--- src/rtl/note_event_recorder.sv ---
// -----------------------------------------------------------------------------
// note_event_recorder
//
// Captures live note events and packs them into {note_on, note, delay} message
// words for a RAM write port. The word format matches what the note-event
// player reads back, so word k holds event k together with the number of
// completed ticks until event k+1 (or until stop). A 16-bit delay field that
// would overflow is split into continuation words that repeat the same note
// state.
//
// Optional feature: define NOTE_REC_ROUND_EN to round the written delay to
// the nearest tick instead of truncating it. Continuation (saturation) words
// always carry the maximum delay.
//
// Ports:
//   clk         system clock, rising edge (10 MHz audio domain)
//   reset_n     asynchronous active-low reset
//   start       pulse, begins a new recording (IDLE or DONE only)
//   stop        pulse, ends a recording (ARMED or RUN only)
//   ev_valid    event offered
//   ev_note_on  1 = note on, 0 = note off / rest
//   ev_note     note number
//   ev_ready    event accepted when ev_valid && ev_ready
//   wr_en       RAM write strobe, one cycle per word
//   wr_addr     RAM write address (holds the last written address)
//   wr_data     {note_on, note, delay}, note_on at MSB (holds last word)
//   recording   high in ARMED and RUN
//   done        high in DONE
//   msg_count   words written in the current recording
//   overflow    sticky, a required write was dropped because RAM was full
//   dbg_state   current FSM state for observation
//
// Handshake: an event transfers on a rising clk edge where ev_valid and
// ev_ready are both high. ev_ready is combinational and is low whenever stop
// is high, so stop always wins over a simultaneous event.
// -----------------------------------------------------------------------------
module note_event_recorder #(
    parameter int NOTE_BITS  = 7,
    parameter int DELAY_BITS = 16,
    parameter int ADDR_BITS  = 10,
    parameter int TICK_DIV   = 10000
) (
    input  logic                              clk,
    input  logic                              reset_n,
    input  logic                              start,
    input  logic                              stop,
    input  logic                              ev_valid,
    input  logic                              ev_note_on,
    input  logic [NOTE_BITS-1:0]              ev_note,
    output logic                              ev_ready,
    output logic                              wr_en,
    output logic [ADDR_BITS-1:0]              wr_addr,
    output logic [NOTE_BITS+DELAY_BITS:0]     wr_data,
    output logic                              recording,
    output logic                              done,
    output logic [ADDR_BITS:0]                msg_count,
    output logic                              overflow,
    output logic [2:0]                        dbg_state
);

    localparam int PRE_BITS  = (TICK_DIV > 1) ? $clog2(TICK_DIV) : 1;
    localparam int PEND_BITS = 1 + NOTE_BITS;
    localparam int WORD_BITS = PEND_BITS + DELAY_BITS;
    localparam int CNT_BITS  = ADDR_BITS + 1;

    localparam logic [PRE_BITS-1:0]   PRE_LAST  = PRE_BITS'(TICK_DIV - 1);
    localparam logic [DELAY_BITS-1:0] TICKS_MAX = {DELAY_BITS{1'b1}};
    localparam logic [CNT_BITS-1:0]   RAM_FULL  = {1'b1, {ADDR_BITS{1'b0}}};

    typedef enum logic [2:0] {
        S_IDLE  = 3'd0,
        S_ARMED = 3'd1,
        S_RUN   = 3'd2,
        S_FLUSH = 3'd3,
        S_DONE  = 3'd4
    } state_t;

    state_t                 state_q, state_d;
    logic [PEND_BITS-1:0]   pend_q, pend_d;
    logic [PRE_BITS-1:0]    pre_q, pre_d;
    logic [DELAY_BITS-1:0]  ticks_q, ticks_d;
    logic                   wr_en_q, wr_en_d;
    logic [ADDR_BITS-1:0]   wr_addr_q, wr_addr_d;
    logic [WORD_BITS-1:0]   wr_data_q, wr_data_d;
    logic [CNT_BITS-1:0]    msg_count_q, msg_count_d;
    logic                   overflow_q, overflow_d;

    logic                   accept;
    logic                   pre_wrap;
    logic                   ram_full;
    logic                   need_wr;
    logic [DELAY_BITS-1:0]  ticks_inc;
    logic [DELAY_BITS-1:0]  ev_delay;
    logic [WORD_BITS-1:0]   wr_word;

    assign ev_ready  = ((state_q == S_ARMED) || (state_q == S_RUN)) && !stop;
    assign accept    = ev_valid && ev_ready;
    assign pre_wrap  = (pre_q == PRE_LAST);
    assign ram_full  = (msg_count_q == RAM_FULL);
    assign ticks_inc = (ticks_q == TICKS_MAX) ? ticks_q : ticks_q + DELAY_BITS'(1);

`ifdef NOTE_REC_ROUND_EN
    localparam logic [PRE_BITS-1:0] PRE_HALF = PRE_BITS'(TICK_DIV / 2);
    // Past the half-tick point the event is closer to the next tick boundary.
    assign ev_delay = ((pre_q >= PRE_HALF) && (ticks_q != TICKS_MAX)) ?
                      ticks_q + DELAY_BITS'(1) : ticks_q;
`else
    assign ev_delay = ticks_q;
`endif

    always_comb begin
        state_d     = state_q;
        pend_d      = pend_q;
        pre_d       = pre_q;
        ticks_d     = ticks_q;
        wr_en_d     = 1'b0;
        wr_addr_d   = wr_addr_q;
        wr_data_d   = wr_data_q;
        msg_count_d = msg_count_q;
        overflow_d  = overflow_q;
        need_wr     = 1'b0;
        wr_word     = {pend_q, ev_delay};

        case (state_q)
            S_IDLE, S_DONE: begin
                if (start) begin
                    state_d     = S_ARMED;
                    msg_count_d = '0;
                    wr_addr_d   = '0;
                    overflow_d  = 1'b0;
                end
            end

            S_ARMED: begin
                // Time before the first event is not part of the recording.
                if (stop) begin
                    state_d = S_DONE;
                end else if (accept) begin
                    pend_d  = {ev_note_on, ev_note};
                    pre_d   = '0;
                    ticks_d = '0;
                    state_d = S_RUN;
                end
            end

            S_RUN: begin
                pre_d   = pre_wrap ? '0 : pre_q + PRE_BITS'(1);
                ticks_d = pre_wrap ? ticks_inc : ticks_q;

                if (stop) begin
                    need_wr = 1'b1;
                    state_d = S_FLUSH;
                end else if (accept) begin
                    need_wr = 1'b1;
                    pend_d  = {ev_note_on, ev_note};
                    pre_d   = '0;
                    ticks_d = '0;
                end else if (pre_wrap && (ticks_q == TICKS_MAX)) begin
                    // Delay field exhausted: emit a continuation word that keeps
                    // the same note state, then start counting afresh.
                    need_wr = 1'b1;
                    wr_word = {pend_q, TICKS_MAX};
                    pre_d   = '0;
                    ticks_d = '0;
                end

                if (need_wr) begin
                    if (ram_full) begin
                        overflow_d = 1'b1;
                        state_d    = S_DONE;
                    end else begin
                        wr_en_d     = 1'b1;
                        wr_data_d   = wr_word;
                        wr_addr_d   = msg_count_q[ADDR_BITS-1:0];
                        msg_count_d = msg_count_q + CNT_BITS'(1);
                    end
                end
            end

            // The flush word is on the write port during this state.
            S_FLUSH: state_d = S_DONE;

            default: state_d = S_IDLE;
        endcase
    end

    always_ff @(posedge clk or negedge reset_n) begin
        if (!reset_n) begin
            state_q     <= S_IDLE;
            pend_q      <= '0;
            pre_q       <= '0;
            ticks_q     <= '0;
            wr_en_q     <= 1'b0;
            wr_addr_q   <= '0;
            wr_data_q   <= '0;
            msg_count_q <= '0;
            overflow_q  <= 1'b0;
        end else begin
            state_q     <= state_d;
            pend_q      <= pend_d;
            pre_q       <= pre_d;
            ticks_q     <= ticks_d;
            wr_en_q     <= wr_en_d;
            wr_addr_q   <= wr_addr_d;
            wr_data_q   <= wr_data_d;
            msg_count_q <= msg_count_d;
            overflow_q  <= overflow_d;
        end
    end

    assign wr_en     = wr_en_q;
    assign wr_addr   = wr_addr_q;
    assign wr_data   = wr_data_q;
    assign msg_count = msg_count_q;
    assign overflow  = overflow_q;
    assign recording = (state_q == S_ARMED) || (state_q == S_RUN);
    assign done      = (state_q == S_DONE);
    assign dbg_state = state_q;

endmodule

--- config.mk ---
export PLATFORM = ihp-sg13g2
export DESIGN_NAME = note_event_recorder
export DESIGN_NICKNAME = d
export VERILOG_FILES = /design/src/rtl/note_event_recorder.sv
export SDC_FILE = /design/constraint.sdc
export NUM_CORES = 1
export LEC_CHECK = 0
export BUFFER_PORTS_ARGS = -buffer_cell sg13g2_buf_2
export CAP_MARGIN = 30
export CORE_ASPECT_RATIO = 0.8
export CORE_MARGIN = 20
export CORE_UTILIZATION = 50
export DETAILED_ROUTE_END_ITERATION = 8
export PLACE_DENSITY = 0.73
export SYNTH_ARGS = -nofsm -noshare
export SYNTH_HDL_FRONTEND = slang
export SYNTH_SLANG_ARGS = --single-unit
--- constraint.sdc ---
create_clock -name clk -period 3.8 [get_ports clk]
set_input_delay 0.57 -clock clk [delete_from_list [all_inputs] [get_ports clk]]
set_output_delay 0.57 -clock clk [all_outputs]
set_load 0.01 [all_outputs]
# Word-level counts from Yosys, hierarchy flattened
# Index checks and enable logic that the tools add are counted.
dict set report classes {
  add_sub_neg 3
  mux 44
  n_eq_ne 14
  bitwise_logic 2
  n_reduce_logical 16
}
# operator n
set ops {}
lappend ops {{$mux 16} 10}
lappend ops {{$mux 14} 6}
lappend ops {{$mux 11} 3}
lappend ops {{$pmux 16 s2} 1}
lappend ops {{$mux 10} 3}
lappend ops {{$pmux 14 s2} 1}
lappend ops {{$pmux 11 s2} 1}
lappend ops {{$pmux 10 s2} 1}
lappend ops {{$mux 3} 6}
lappend ops {{$add 16x1->16 const B} 1}
lappend ops {{$eq 16x16->1 const B} 1}
lappend ops {{$add 14x1->14 const B} 1}
lappend ops {{$eq 14x14->1 const B} 1}
lappend ops {{$pmux 3 s4} 1}
lappend ops {{$add 11x1->11 const B} 1}
lappend ops {{$eq 11x11->1 const B} 1}
lappend ops {{$mux 1} 10}
lappend ops {{$ne 2x2->1 const B} 5}
lappend ops {{$reduce_and 3->1} 3}
lappend ops {{$reduce_and 4->1} 2}
lappend ops {{$eq 3x2->1 const B} 2}
lappend ops {{$reduce_bool 2->1} 2}
lappend ops {{$reduce_or 2->1} 2}
lappend ops {{$eq 3x1->1 const B} 1}
lappend ops {{other kinds (10)} 13}
dict set report totals {
  ff_bits 88
  out_inout_bits 53
  inputBits 13
  elab_cells 88
}

# Depth between registers and ports, before layout
# Gate-level depths: netlist of the first run.
dict set report depth {
  word_depth 9
  ltp_mapped 10
  ltp_nobuf 6
}

# Least setup slack after synthesis of the first run
# No wires, ideal clock.
dict set report synth_path {
  kind {input -> register}
  startpoint {input stop}
  endpoint {register wr_data_q[12] (netlist: wr_data[12])}
  arrival_time_ns 1.525
  n_path_buf 3
  cell_stages 7
  setup_time_ns 0.122
  required_time_ns 3.678
  path_slack_ns 2.152
  path_cell_list {buf_1 > nor4_2 > nor2_1 > a21oi_2 > buf_8 > buf_8 > mux2_1}
}
dict set report synth_via {
  elab_chain_len 7
  elab_cells_between_ends 9
  cone_classes {mux (5); reduce/logical (4)}
}
# element line_no
set synth_lines {}
lappend synth_lines {{start: declaration} 46} ;# input logic stop,
lappend synth_lines {{$logic_not 1->1} 96} ;# assign ev_ready = ((state_q == S_ARMED) || (state_q == S_RUN)) && !stop;
lappend synth_lines {{$logic_and 1x1->1} 96}
lappend synth_lines {{$logic_and 1x1->1} 97} ;# assign accept = ev_valid && ev_ready;
lappend synth_lines {{$mux 1} 153} ;# end else if (accept) begin
lappend synth_lines {{$mux 1} 150} ;# if (stop) begin
lappend synth_lines {{$mux 1} 124} ;# case (state_q)
lappend synth_lines {{$reduce_and 3->1 (no source line)} n/a}
lappend synth_lines {{end signal: assignment} 205} ;# wr_data_q <= wr_data_d;
lappend synth_lines {{end: declaration} 84} ;# logic [WORD_BITS-1:0] wr_data_q, wr_data_d;
# Parallel ways exist; a longest one is shown, timed or not. The select of a mux whose other input is x is not followed.
# A chain may end at the register's enable or synchronous reset.

# Worst setup path after layout of the first run
dict set report layout_path {
  startpoint {register ticks_q[3] (netlist: ev_delay[3])}
  endpoint {register wr_data_q[4] (netlist: wr_data[4])}
}
dict set report layout_via {
  elab_chain_len 7
  elab_cells_between_ends 10
  cone_classes {eq/ne (1); mux (7); reduce/logical (2)}
}
# element line_no
set layout_lines {}
lappend layout_lines {{start: declaration} 81} ;# logic [DELAY_BITS-1:0] ticks_q, ticks_d;
lappend layout_lines {{start signal: assignment} 202} ;# ticks_q <= ticks_d;
lappend layout_lines {{$eq 16x16->1 (*)} 158} ;# end else if (pre_wrap && (ticks_q == TICKS_MAX)) begin
lappend layout_lines {{$logic_and 1x1->1 (*)} 158}
lappend layout_lines {{$mux 1} 158}
lappend layout_lines {{$mux 1} 153}
lappend layout_lines {{$mux 1} 150}
lappend layout_lines {{$mux 1} 124}
lappend layout_lines {{$reduce_and 3->1 (no source line)} n/a}
# Every way passes the cells marked *; elsewhere a longest branch is shown, timed or not. The select of a mux whose other input is x is not followed.

==> results.toml, run 1 <==
[drt]
remaining_design_rule_violation_count = 0
detail_route.wirelength_um = 14300
metal2_length_um = 7080
route.detailed.vias_per_inst = 6.43
number_of_antenna_violating_nets_in_the_routed_design = 0
drt_first_iter_violations = 176
post_drt_wl_per_cell_um = 25.7
wl_metal4_um = 319
drt_first_pass_iters = 4
detailroute.via_count = 3583
wl_metal3_um = 6900

[floorplanning]
initial_core_util_pct = 51.9
die_outline_width_um = 182
nWellTaps = 0
die_area_um2 = 27900
rows = 29
coreArea_um2 = 15500
floorplan.die.height_um = 153
io_pins = 66

[placement]
gpl.final_weighted_congestion = 0.534
count_of_input_and_output_buffers = 65
post_placement_cell_count = 532
dpl_cell_area_um2 = 8550
dp.final_hpwl_um = 11100

[grt]
grt_antenna_before_repair = 0
grt_max_degree = 17
via_count_of_the_first_global_routing_pass = 3622
grt_usage_pct = 7.00
grt_first_pass_wirelength_um = 22700
gr-total-overflow = 0

[power]
power.ir.vdd_worst_mv = 2.41
power-per-cell-area_nw_per_um2 = 296
cellLeakagePower_nw = 438

[cts]
cts_hold_buf = 0
root_buffer = "buf_8"
cts_buffers = 17
cts_max_path_buffers = 2
clkTransAtPathRegs_ps = 30
tritoncts_num_sinks = 88
tritoncts = "done"
ctsResizeCount = 0
post_cts_setup_buffers = 0
cts-htree-levels = 4
clk-insertion-delay-late_ps = 300

[critical_path]
reg2reg_to = "wr_data[4]$_DFFE_PN0P_"
rrSetupSlack_ps = 1630
path_cells = "nand3_1 > nor4_2 > nand4_1 > a21oi_2 > buf_1 > buf_1 > buf_1 > buf_1 > mux2_1"
cp_max_fo = 8
worst_setup_path_end_kind = "flip-flop"
slowest_stage = "nor4_2"
r2r_cells = 9
reg2reg_from = "ev_delay[3]$_DFFE_PN0P_"
crit_end = "wr_data[4]$_DFFE_PN0P_"
criticalPathCategory = "reg2reg"
critPathArrivalTime_ps = 2350
max_stage_delay_on_crit_path_ps = 300
critPathLaunch = "ev_delay[3]$_DFFE_PN0P_"
worst_setup_path_start_kind = "flip-flop"
cp.required_ps = 3980
critical_path.most_common_cell = "buf_1"

[timing]
unrepaired_setup_endpoints_after_global_routing = "false"
worstMarginPinSlew_ps = 393
finalCriticalPeriod_ps = 2170
slew_viol_final = 0
period_share_pct = 57.2
max_slew_margin_pct = 84.3
totalNegativeSetupSlack_ps = 0
finalSetupViolations = 0
finalHoldViolCount = 0
timing.clock.skew_ps = 4.53
pins_over_their_fanout_limit = 1
achievable-frequency_mhz = 460
whs_ps = 292

[cells_and_area]
cell_area_after_layout_um2 = 9350
post_layout_instance_count_excluding_filler_cells = 557
synthToLayoutAreaGrowth_pct = 16.4
fillCellCount = 805
finalNetCount = 564
post_route_cells_drive_above_1_share_pct = 16.2
num_antenna_cells = 0
sequential_cell_area_um2 = 4310
finish.utilization_pct = 60.4
multi_input_area_um2 = 3230

[synthesis]
synth.ff_latch_count = 88
synthesis.nets = 470
synthCells = 457
synth.yosys.warnings = 1
netlist_area_before_placement_um2 = 8030
post_synth_num_cell_types = 33
synth_sequential_area_ratio_pct = 53.7
postSynthAreaPerCell_um2 = 17.6

[worst_hold_path]
min_path_type = "reg2reg"

[outcome]
violations = "fanout limit"
outcome = "finished, violations left"

[job]
maxCapViolations = 0
[worst min-delay path by stage]
| stage | from | end | slack (ps) | cells past startpoint |
|---|---|---|---|---|
| after global placement | overflow$_DFFE_PN0P_ | overflow$_DFFE_PN0P_ | 280 | 2 |
| final | overflow$_DFFE_PN0P_ | overflow$_DFFE_PN0P_ | 290 | 2 |
| after global routing | overflow$_DFFE_PN0P_ | overflow$_DFFE_PN0P_ | 310 | 2 |
| after floorplan | ev_delay[14]$_DFFE_PN0P_ | ev_delay[14]$_DFFE_PN0P_ | 280 | 2 |
| after detailed placement | overflow$_DFFE_PN0P_ | overflow$_DFFE_PN0P_ | 280 | 2 |
| after CTS | overflow$_DFFE_PN0P_ | overflow$_DFFE_PN0P_ | 290 | 2 |
[cells by family (layout without fill, tap and decap cells)]
family / Yosys count / in the layout / synth area share, %
XOR/XNOR: 10 / 10 / 1.81
buffers and inverters: 55 / 155 / 6.10
AO/OA/AOI/OAI: 94 / 94 / 11.0
AND/OR/NAND/NOR: 177 / 177 / 19.9
flip-flops: 88 / 88 / 53.7
multiplexers: 33 / 33 / 7.46
[critical path: cells and delay by family, from the launching register on]
| family | cells | cell delay [ps] |
|---|---|---|
| AOI/OAI and AO/OA | 1 | 190 |
| buffers and inverters | 4 | 680 |
| DFF | 1 | 220 |
| muxes | 1 | 200 |
| and+or+nand+nor | 3 | 760 |
[power breakdown]
group | internal, W | switching, W | total [W]
clock | 0.000636 | 0.000286 | 0.000922
sequential | 0.00142 | 0.0000584 | 0.00148
combinational | 0.000159 | 0.000207 | 0.000366
[stage by stage]
| stage | power (W) | worst slack [ps] |
|---|---|---|
| floorplan | 0.00174 | 2150 |
| global placement | 0.00185 | 1510 |
| detailed placement | 0.00186 | 1450 |
| CTS | 0.00278 | 1640 |
| global route | 0.00286 | 1450 |
| finish | 0.00277 | 1630 |
[area by class of cell]
cell class,count,share of cell area [%]
multi-input combinational,314,34.6
inverter,27,1.57
clock buffer,17,8.02
timing repair buffer,103,9.26
sequential,88,46.1
clock inverter,8,0.466
[sequential cells by signal (all words and copies together) (netlist names)]
name,flops
msg_count,11
wr_data,24
wr_en,1
pre_q,14
ev_delay,16
pend_q,8
dbg_state,3
wr_addr,10
overflow,1
[synthesized netlist by cell type]
master | n | area share (%)
nand2_2 | 1 | 0.14
nor2_2 | 3 | 0.41
nand2_1 | 42 | 3.8
nor4_1 | 2 | 0.27
buf_2 | 3 | 0.34
or2_1 | 6 | 0.68
nand4_1 | 15 | 2.0
inv_1 | 27 | 1.8
nand3b_1 | 3 | 0.47
nor2_1 | 39 | 3.5
dfrbpq_1 | 88 | 54
nor2b_1 | 4 | 0.45
or3_1 | 2 | 0.32
mux2_1 | 33 | 7.5
a21o_1 | 3 | 0.47
a21oi_1 | 28 | 3.2
buf_1 | 14 | 1.3
nand3_1 | 20 | 2.3
and3_1 | 2 | 0.32
nor3_1 | 15 | 1.7
or4_1 | 4 | 0.72
xnor2_1 | 4 | 0.72
buf_8 | 6 | 1.8
buf_4 | 5 | 0.90
and4_1 | 4 | 0.72
a22oi_1 | 10 | 1.4
nor3_2 | 1 | 0.20
nor4_2 | 2 | 0.54
o21ai_1 | 52 | 5.9
a21oi_2 | 1 | 0.18
and2_1 | 7 | 0.79
xor2_1 | 6 | 1.1
nand2b_1 | 5 | 0.56
[placed cells by master, fill, tap and decap left out, types with 2 or more instances in the layout]
cell / n
nor4_2: 2
nand3_1: 20
xor2_1: 6
nor2_1: 39
a21oi_1: 28
buf_1: 38
xnor2_1: 4
mux2_1: 33
nor4_1: 2
nand2_1: 42
nand3b_1: 3
and2_1: 7
nand4_1: 15
nand2b_1: 5
or3_1: 2
or2_1: 6
a22oi_1: 10
or4_1: 4
and3_1: 2
nor2_2: 3
nor3_1: 15
o21ai_1: 52
buf_16: 16
buf_2: 65
a21o_1: 3
and4_1: 4
dfrbpq_1: 88
inv_1: 35
nor2b_1: 4
[routing by layer]
metal	up-vias	global-route usage [%]	share of wire, %
Metal5	-	0	0
Metal1	1860	-	-
Metal2	1639	16.4	50
Metal4	0	0	2.2
Metal3	84	12.0	48
Note: power is estimated with default switching activity, not from simulation.
==> run 2, diff against run 1 <==
==> constraint.sdc (replaced) <==
create_clock -name clk -period 2.01 [get_ports clk]
set_input_delay 0.3015 -clock clk [delete_from_list [all_inputs] [get_ports clk]]
set_output_delay 0.3015 -clock clk [all_outputs]
set_load 0.01 [all_outputs]
==> results.toml, run 2 (synthesized netlist as in run 1, its figures left out) <==
[outcome]
outcome = "finished, violations left"
violations = "fanout limit"

[placement]
dp.final_hpwl_um = 10900
dpl_cell_area_um2 = 8610
post_placement_cell_count = 538
gpl.final_weighted_congestion = 0.535
count_of_input_and_output_buffers = 65

[power]
power-per-cell-area_nw_per_um2 = 558
power.ir.vdd_worst_mv = 15.6
cellLeakagePower_nw = 439

[timing]
worstMarginPinSlew_ps = 281
whs_ps = 197
totalNegativeSetupSlack_ps = 0
achievable-frequency_mhz = 555
finalCriticalPeriod_ps = 1800
max_slew_margin_pct = 88.8
timing.clock.skew_ps = 6.79
unrepaired_setup_endpoints_after_global_routing = "false"
finalHoldViolCount = 0
period_share_pct = 89.7
pins_over_their_fanout_limit = 1
slew_viol_final = 0
finalSetupViolations = 0

[grt]
grt_antenna_before_repair = 0
grt_usage_pct = 7.10
via_count_of_the_first_global_routing_pass = 3530
gr-total-overflow = 0
grt_max_degree = 17
grt_first_pass_wirelength_um = 23000

[drt]
drt_first_pass_iters = 4
route.detailed.vias_per_inst = 6.28
detail_route.wirelength_um = 14400
remaining_design_rule_violation_count = 0
detailroute.via_count = 3536
number_of_antenna_violating_nets_in_the_routed_design = 0
post_drt_wl_per_cell_um = 25.5
drt_first_iter_violations = 202

[critical_path]
path_cells = "nand3_1 > nor4_2 > nand4_1 > a21oi_2 > buf_1 > nand2b_1 > buf_1 > a21oi_1"
worst_setup_path_start_kind = "flip-flop"
max_stage_delay_on_crit_path_ps = 290
critical_path.most_common_cell = "buf_1"
cpLargestDelayFamily = "simple AND/OR/NAND/NOR gates"
cp_max_fo = 8
cp.required_ps = 2180
number_of_buffer_and_inverter_instances_along_the_worst_setup_path = 2
slowest_stage = "nor4_2"
worst_setup_path_end_kind = "flip-flop"
criticalPathCategory = "reg2reg"
critPathArrivalTime_ps = 1970

[cts]
clk-insertion-delay-late_ps = 290
cts-htree-levels = 4
cts_buffers = 17
cts_max_path_buffers = 2
tritoncts_num_sinks = 88
clkTransAtPathRegs_ps = 30
cts_hold_buf = 0
tritoncts = "done"
root_buffer = "buf_8"
post_cts_setup_buffers = 0
ctsResizeCount = 0

[floorplanning]
nWellTaps = 0
io_pins = 66
coreArea_um2 = 15500
floorplan.die.height_um = 153
die_outline_width_um = 182
initial_core_util_pct = 51.9
rows = 29
die_area_um2 = 27900

[worst_hold_path]
min_path_type = "in2reg"

[cells_and_area]
post_layout_instance_count_excluding_filler_cells = 563
sequential_cell_area_um2 = 4310
number_of_flip_flops_under_the_largest_register_name = 24
multi_input_area_um2 = 3230
cell_area_after_layout_um2 = 9400
layout.cells.most_common = "dfrbpq_1"
num_antenna_cells = 0
most-common-layout-cells = "dfrbpq_1, buf_2, o21ai_1"
fillCellCount = 793
synthToLayoutAreaGrowth_pct = 17.1
post_route_cells_drive_above_1_share_pct = 17.1
finalNetCount = 570

[job]
maxCapViolations = 0
## run 2: worst paths after layout
path	from	to	slack, ps	cells after the start
hold reg to reg	wr_addr[2]$_DFFE_PN0P_	wr_addr[2]$_DFFE_PN0P_	290	2
min in group asynchronous	reset_n	pre_q[6]$_DFFE_PN0P_	260	1
setup reg to reg	ev_delay[5]$_DFFE_PN0P_	msg_count[6]$_DFFE_PN0P_	210	8
max in group asynchronous	reset_n	wr_data[3]$_DFFE_PN0P_	1210	4
setup / recovery	ev_delay[5]$_DFFE_PN0P_	msg_count[6]$_DFFE_PN0P_	210	8
hold / removal	start	overflow$_DFFE_PN0P_	200	2
## run 2: per-stage QoR
| step | util (%) | total power, W | setup WS [ps] |
|---|---|---|---|
| after floorplan | - | 0.00329 | 631 |
| after global placement | 55.6 | 0.00351 | 298 |
| after detailed placement | 55.6 | 0.00353 | 207 |
| after CTS | 60.8 | 0.00528 | 185 |
| after global routing | 60.8 | 0.00544 | 2.15 |
| final | 60.8 | 0.00525 | 207 |
## run 2: final cells by class
cell class	instances	share of cell area [%]
Sequential cell	88	45.9
Timing Repair Buffer	109	9.79
Clock inverter	8	0.463
Multi-Input combinational cell	314	34.4
Clock buffer	17	7.97
Inverter	27	1.56
## run 2: worst reg2reg max path: cells and delay by family, from the launching register on
family / cells / stage delay [ps]
AOI/OAI and AO/OA: 2 / 280
and+or+nand+nor: 4 / 870
DFF: 1 / 210
buffers and inverters: 2 / 320
## run 2: per-layer routing
metal	GRT usage, %	share of wire, %	vias to the layer above	routed length [um]
Metal2	17.1	50	1603	7160
Metal1	-	-	1861	-
Metal4	0	2.4	0	343
Metal5	0	0	-	0
Metal3	11.9	48	72	6880
## run 2: report_power, final
part	internal, W	switching [W]
Combinational	0.000308	0.000393
Clock	0.00120	0.000546
Sequential	0.00269	0.000108
==> run 3, diff against run 2 <==
--- a/config.mk
+++ b/config.mk
@@ -7,11 +7,11 @@
 export LEC_CHECK = 0
 export BUFFER_PORTS_ARGS = -buffer_cell sg13g2_buf_2
 export CAP_MARGIN = 30
-export CORE_ASPECT_RATIO = 0.8
 export CORE_MARGIN = 20
 export CORE_UTILIZATION = 50
 export DETAILED_ROUTE_END_ITERATION = 8
-export PLACE_DENSITY = 0.73
+export PLACE_DENSITY = 0.76
+export SETUP_SLACK_MARGIN = 0.2
 export SYNTH_ARGS = -nofsm -noshare
 export SYNTH_HDL_FRONTEND = slang
 export SYNTH_SLANG_ARGS = --single-unit
==> constraint.sdc (replaced) <==
create_clock -name clk -period 1.5 [get_ports clk]
set_input_delay 0.225 -clock clk [delete_from_list [all_inputs] [get_ports clk]]
set_output_delay 0.225 -clock clk [all_outputs]
set_load 0.01 [all_outputs]
==> results.toml, run 3 (synthesized netlist as in run 1, its figures left out) <==
[outcome]
outcome = "finished, violations left"
violations = "fanout limit"

[drt]
route.detailed.vias_per_inst = 6.07
wl_metal4_um = 508
post_drt_wl_per_cell_um = 25.6
route.top_layer_used = "Metal5"
metal2_length_um = 8830
detail_route.wirelength_um = 16100
wl_metal3_um = 6760
number_of_antenna_violating_nets_in_the_routed_design = 0
drt_first_iter_violations = 210
remaining_design_rule_violation_count = 0
drt_first_pass_iters = 4
detailroute.via_count = 3827

[job]
maxCapViolations = 0

[cts]
root_buffer = "buf_4"
clkTransAtPathRegs_ps = 40
tritoncts_num_sinks = 88
cts_max_path_buffers = 2
clk-insertion-delay-late_ps = 340
cts-htree-levels = 4
tritoncts = "done"
cts_buffers = 17

[grt]
via_count_of_the_first_global_routing_pass = 3873
grt_max_degree = 17
grt_usage_pct = 7.77
grt_first_pass_wirelength_um = 25400
grt_antenna_before_repair = 0
gr-total-overflow = 0

[timing]
max_slew_margin_pct = 89.8
finalCriticalPeriod_ps = 1390
finalHoldViolCount = 0
achievable-frequency_mhz = 718
totalNegativeSetupSlack_ps = 0
finalSetupViolations = 0
timing.clock.skew_ps = 5.02
slew_viol_final = 0
period_share_pct = 92.9
worstMarginPinSlew_ps = 257
setup_slack_ps = 106
pins_over_their_fanout_limit = 1
unrepaired_setup_endpoints_after_global_routing = "true"

[placement]
gpl.final_weighted_congestion = 0.540
post_placement_cell_count = 571
dpl_worst_slack_ps = 14.7
count_of_input_and_output_buffers = 65
dp.final_hpwl_um = 12000

[critical_path]
cp_max_fo = 8
number_of_buffer_and_inverter_instances_along_the_worst_setup_path = 3
criticalPathCategory = "reg2reg"
worst_setup_path_end_kind = "flip-flop"
worst_setup_path_start_kind = "flip-flop"
critical_path.most_common_cell = "buf_16"
cpLargestDelayFamily = "simple AND/OR/NAND/NOR gates"
path_cells = "nand3_1 > nor4_2 > nand4_1 > a21oi_2 > buf_8 > buf_16 > buf_16 > nand2_2 > o21ai_1"
critPathArrivalTime_ps = 1590
slowest_stage = "nand4_1"
cp.required_ps = 1690
max_stage_delay_on_crit_path_ps = 200

[floorplanning]
nWellTaps = 0
die_outline_width_um = 167
floorplan.die.height_um = 167
rows = 32
initial_core_util_pct = 52.6
die_area_um2 = 27800
coreArea_um2 = 15300
io_pins = 66

[worst_hold_path]
min_path_type = "in2reg"

[power]
cellLeakagePower_nw = 401
power-per-cell-area_nw_per_um2 = 634
power.ir.vdd_worst_mv = 11.4
p_total_w = 0.00637

[cells_and_area]
sequential_cell_area_um2 = 4320
finalNetCount = 631
post_route_cells_drive_above_1_share_pct = 25.9
finish.utilization_pct = 65.9
synthToLayoutAreaGrowth_pct = 25.2
number_of_flip_flops_under_the_largest_register_name = 24
fillCellCount = 706
multi_input_area_um2 = 3360
num_antenna_cells = 0
post_layout_instance_count_excluding_filler_cells = 630
most-common-layout-cells = "buf_2, dfrbpq_1, buf_1"
layout.cells.most_common = "buf_2"
[run 3: cell count changes in the layout (fill, tap and decap cells not counted), moves of 7 or more]
cell	before	now
buf_1	38	73
buf_8	1	23
nand2_2	1	11
buf_16	16	6
nor2_2	3	10
nor2_1	39	32
buf_2	71	89
nand2_1	42	32
[run 3: worst paths after layout]
path	startpoint	cells past startpoint	slack, ps	end
max	ev_delay[2]$_DFFE_PN0P_	9	110	wr_addr[6]$_DFFE_PN0P_
min	start	2	70	overflow$_DFFE_PN0P_
max reg2reg	ev_delay[2]$_DFFE_PN0P_	9	110	wr_addr[6]$_DFFE_PN0P_
min reg2reg	wr_addr[7]$_DFFE_PN0P_	2	290	wr_addr[7]$_DFFE_PN0P_
max in group asynchronous	reset_n	3	880	msg_count[3]$_DFFE_PN0P_
min in group asynchronous	reset_n	1	160	wr_data[11]$_DFFE_PN0P_
[run 3: metal layers]
layer	vias to the layer above	track usage, %
Metal4	2	0.145
Metal1	2000	-
Metal3	99	11.7
Metal2	1726	20.2
Metal5	-	0
[run 3: worst register-to-register path, delay by kind of cell, from the launching register on]
family	cells	stage delay, ps
compound gates	2	230
buf+inv	3	280
flops	1	180
simple gates	4	570
[run 3: metrics by stage]
stage               hold slack (ps)  instance area (um^2)
finish                         65.5                 10100
global route                   52.2                 10100
CTS                            52.5                  9870
detailed placement              281                  8940
global placement                275                  8940
floorplan                       283                  8050
[run 3: where the power goes]
group,switching (W),internal [W],total [W]
combinational,0.000603,0.000555,0.00116
clock,0.000621,0.000865,0.00149
sequential,0.000127,0.00360,0.00373
total,0.00135,0.00502,0.00637
[run 3: timing repair]
item,4_1_cts,5_1_grt
setup buffers,18,10
setup endpoints to repair,68,80
endpoints found under the hold margin,0,0
hold buffers,0,0
pin swaps,12,15
gates resized for setup,34,26
[run 3: cell type report]
cell class,instances,share of cell area [%]
sequential,88,43.0
clock buffer,23,4.33
multi-input combinational,314,33.4
timing repair buffer,170,17.4
inverter,27,1.46
clock inverter,8,0.433
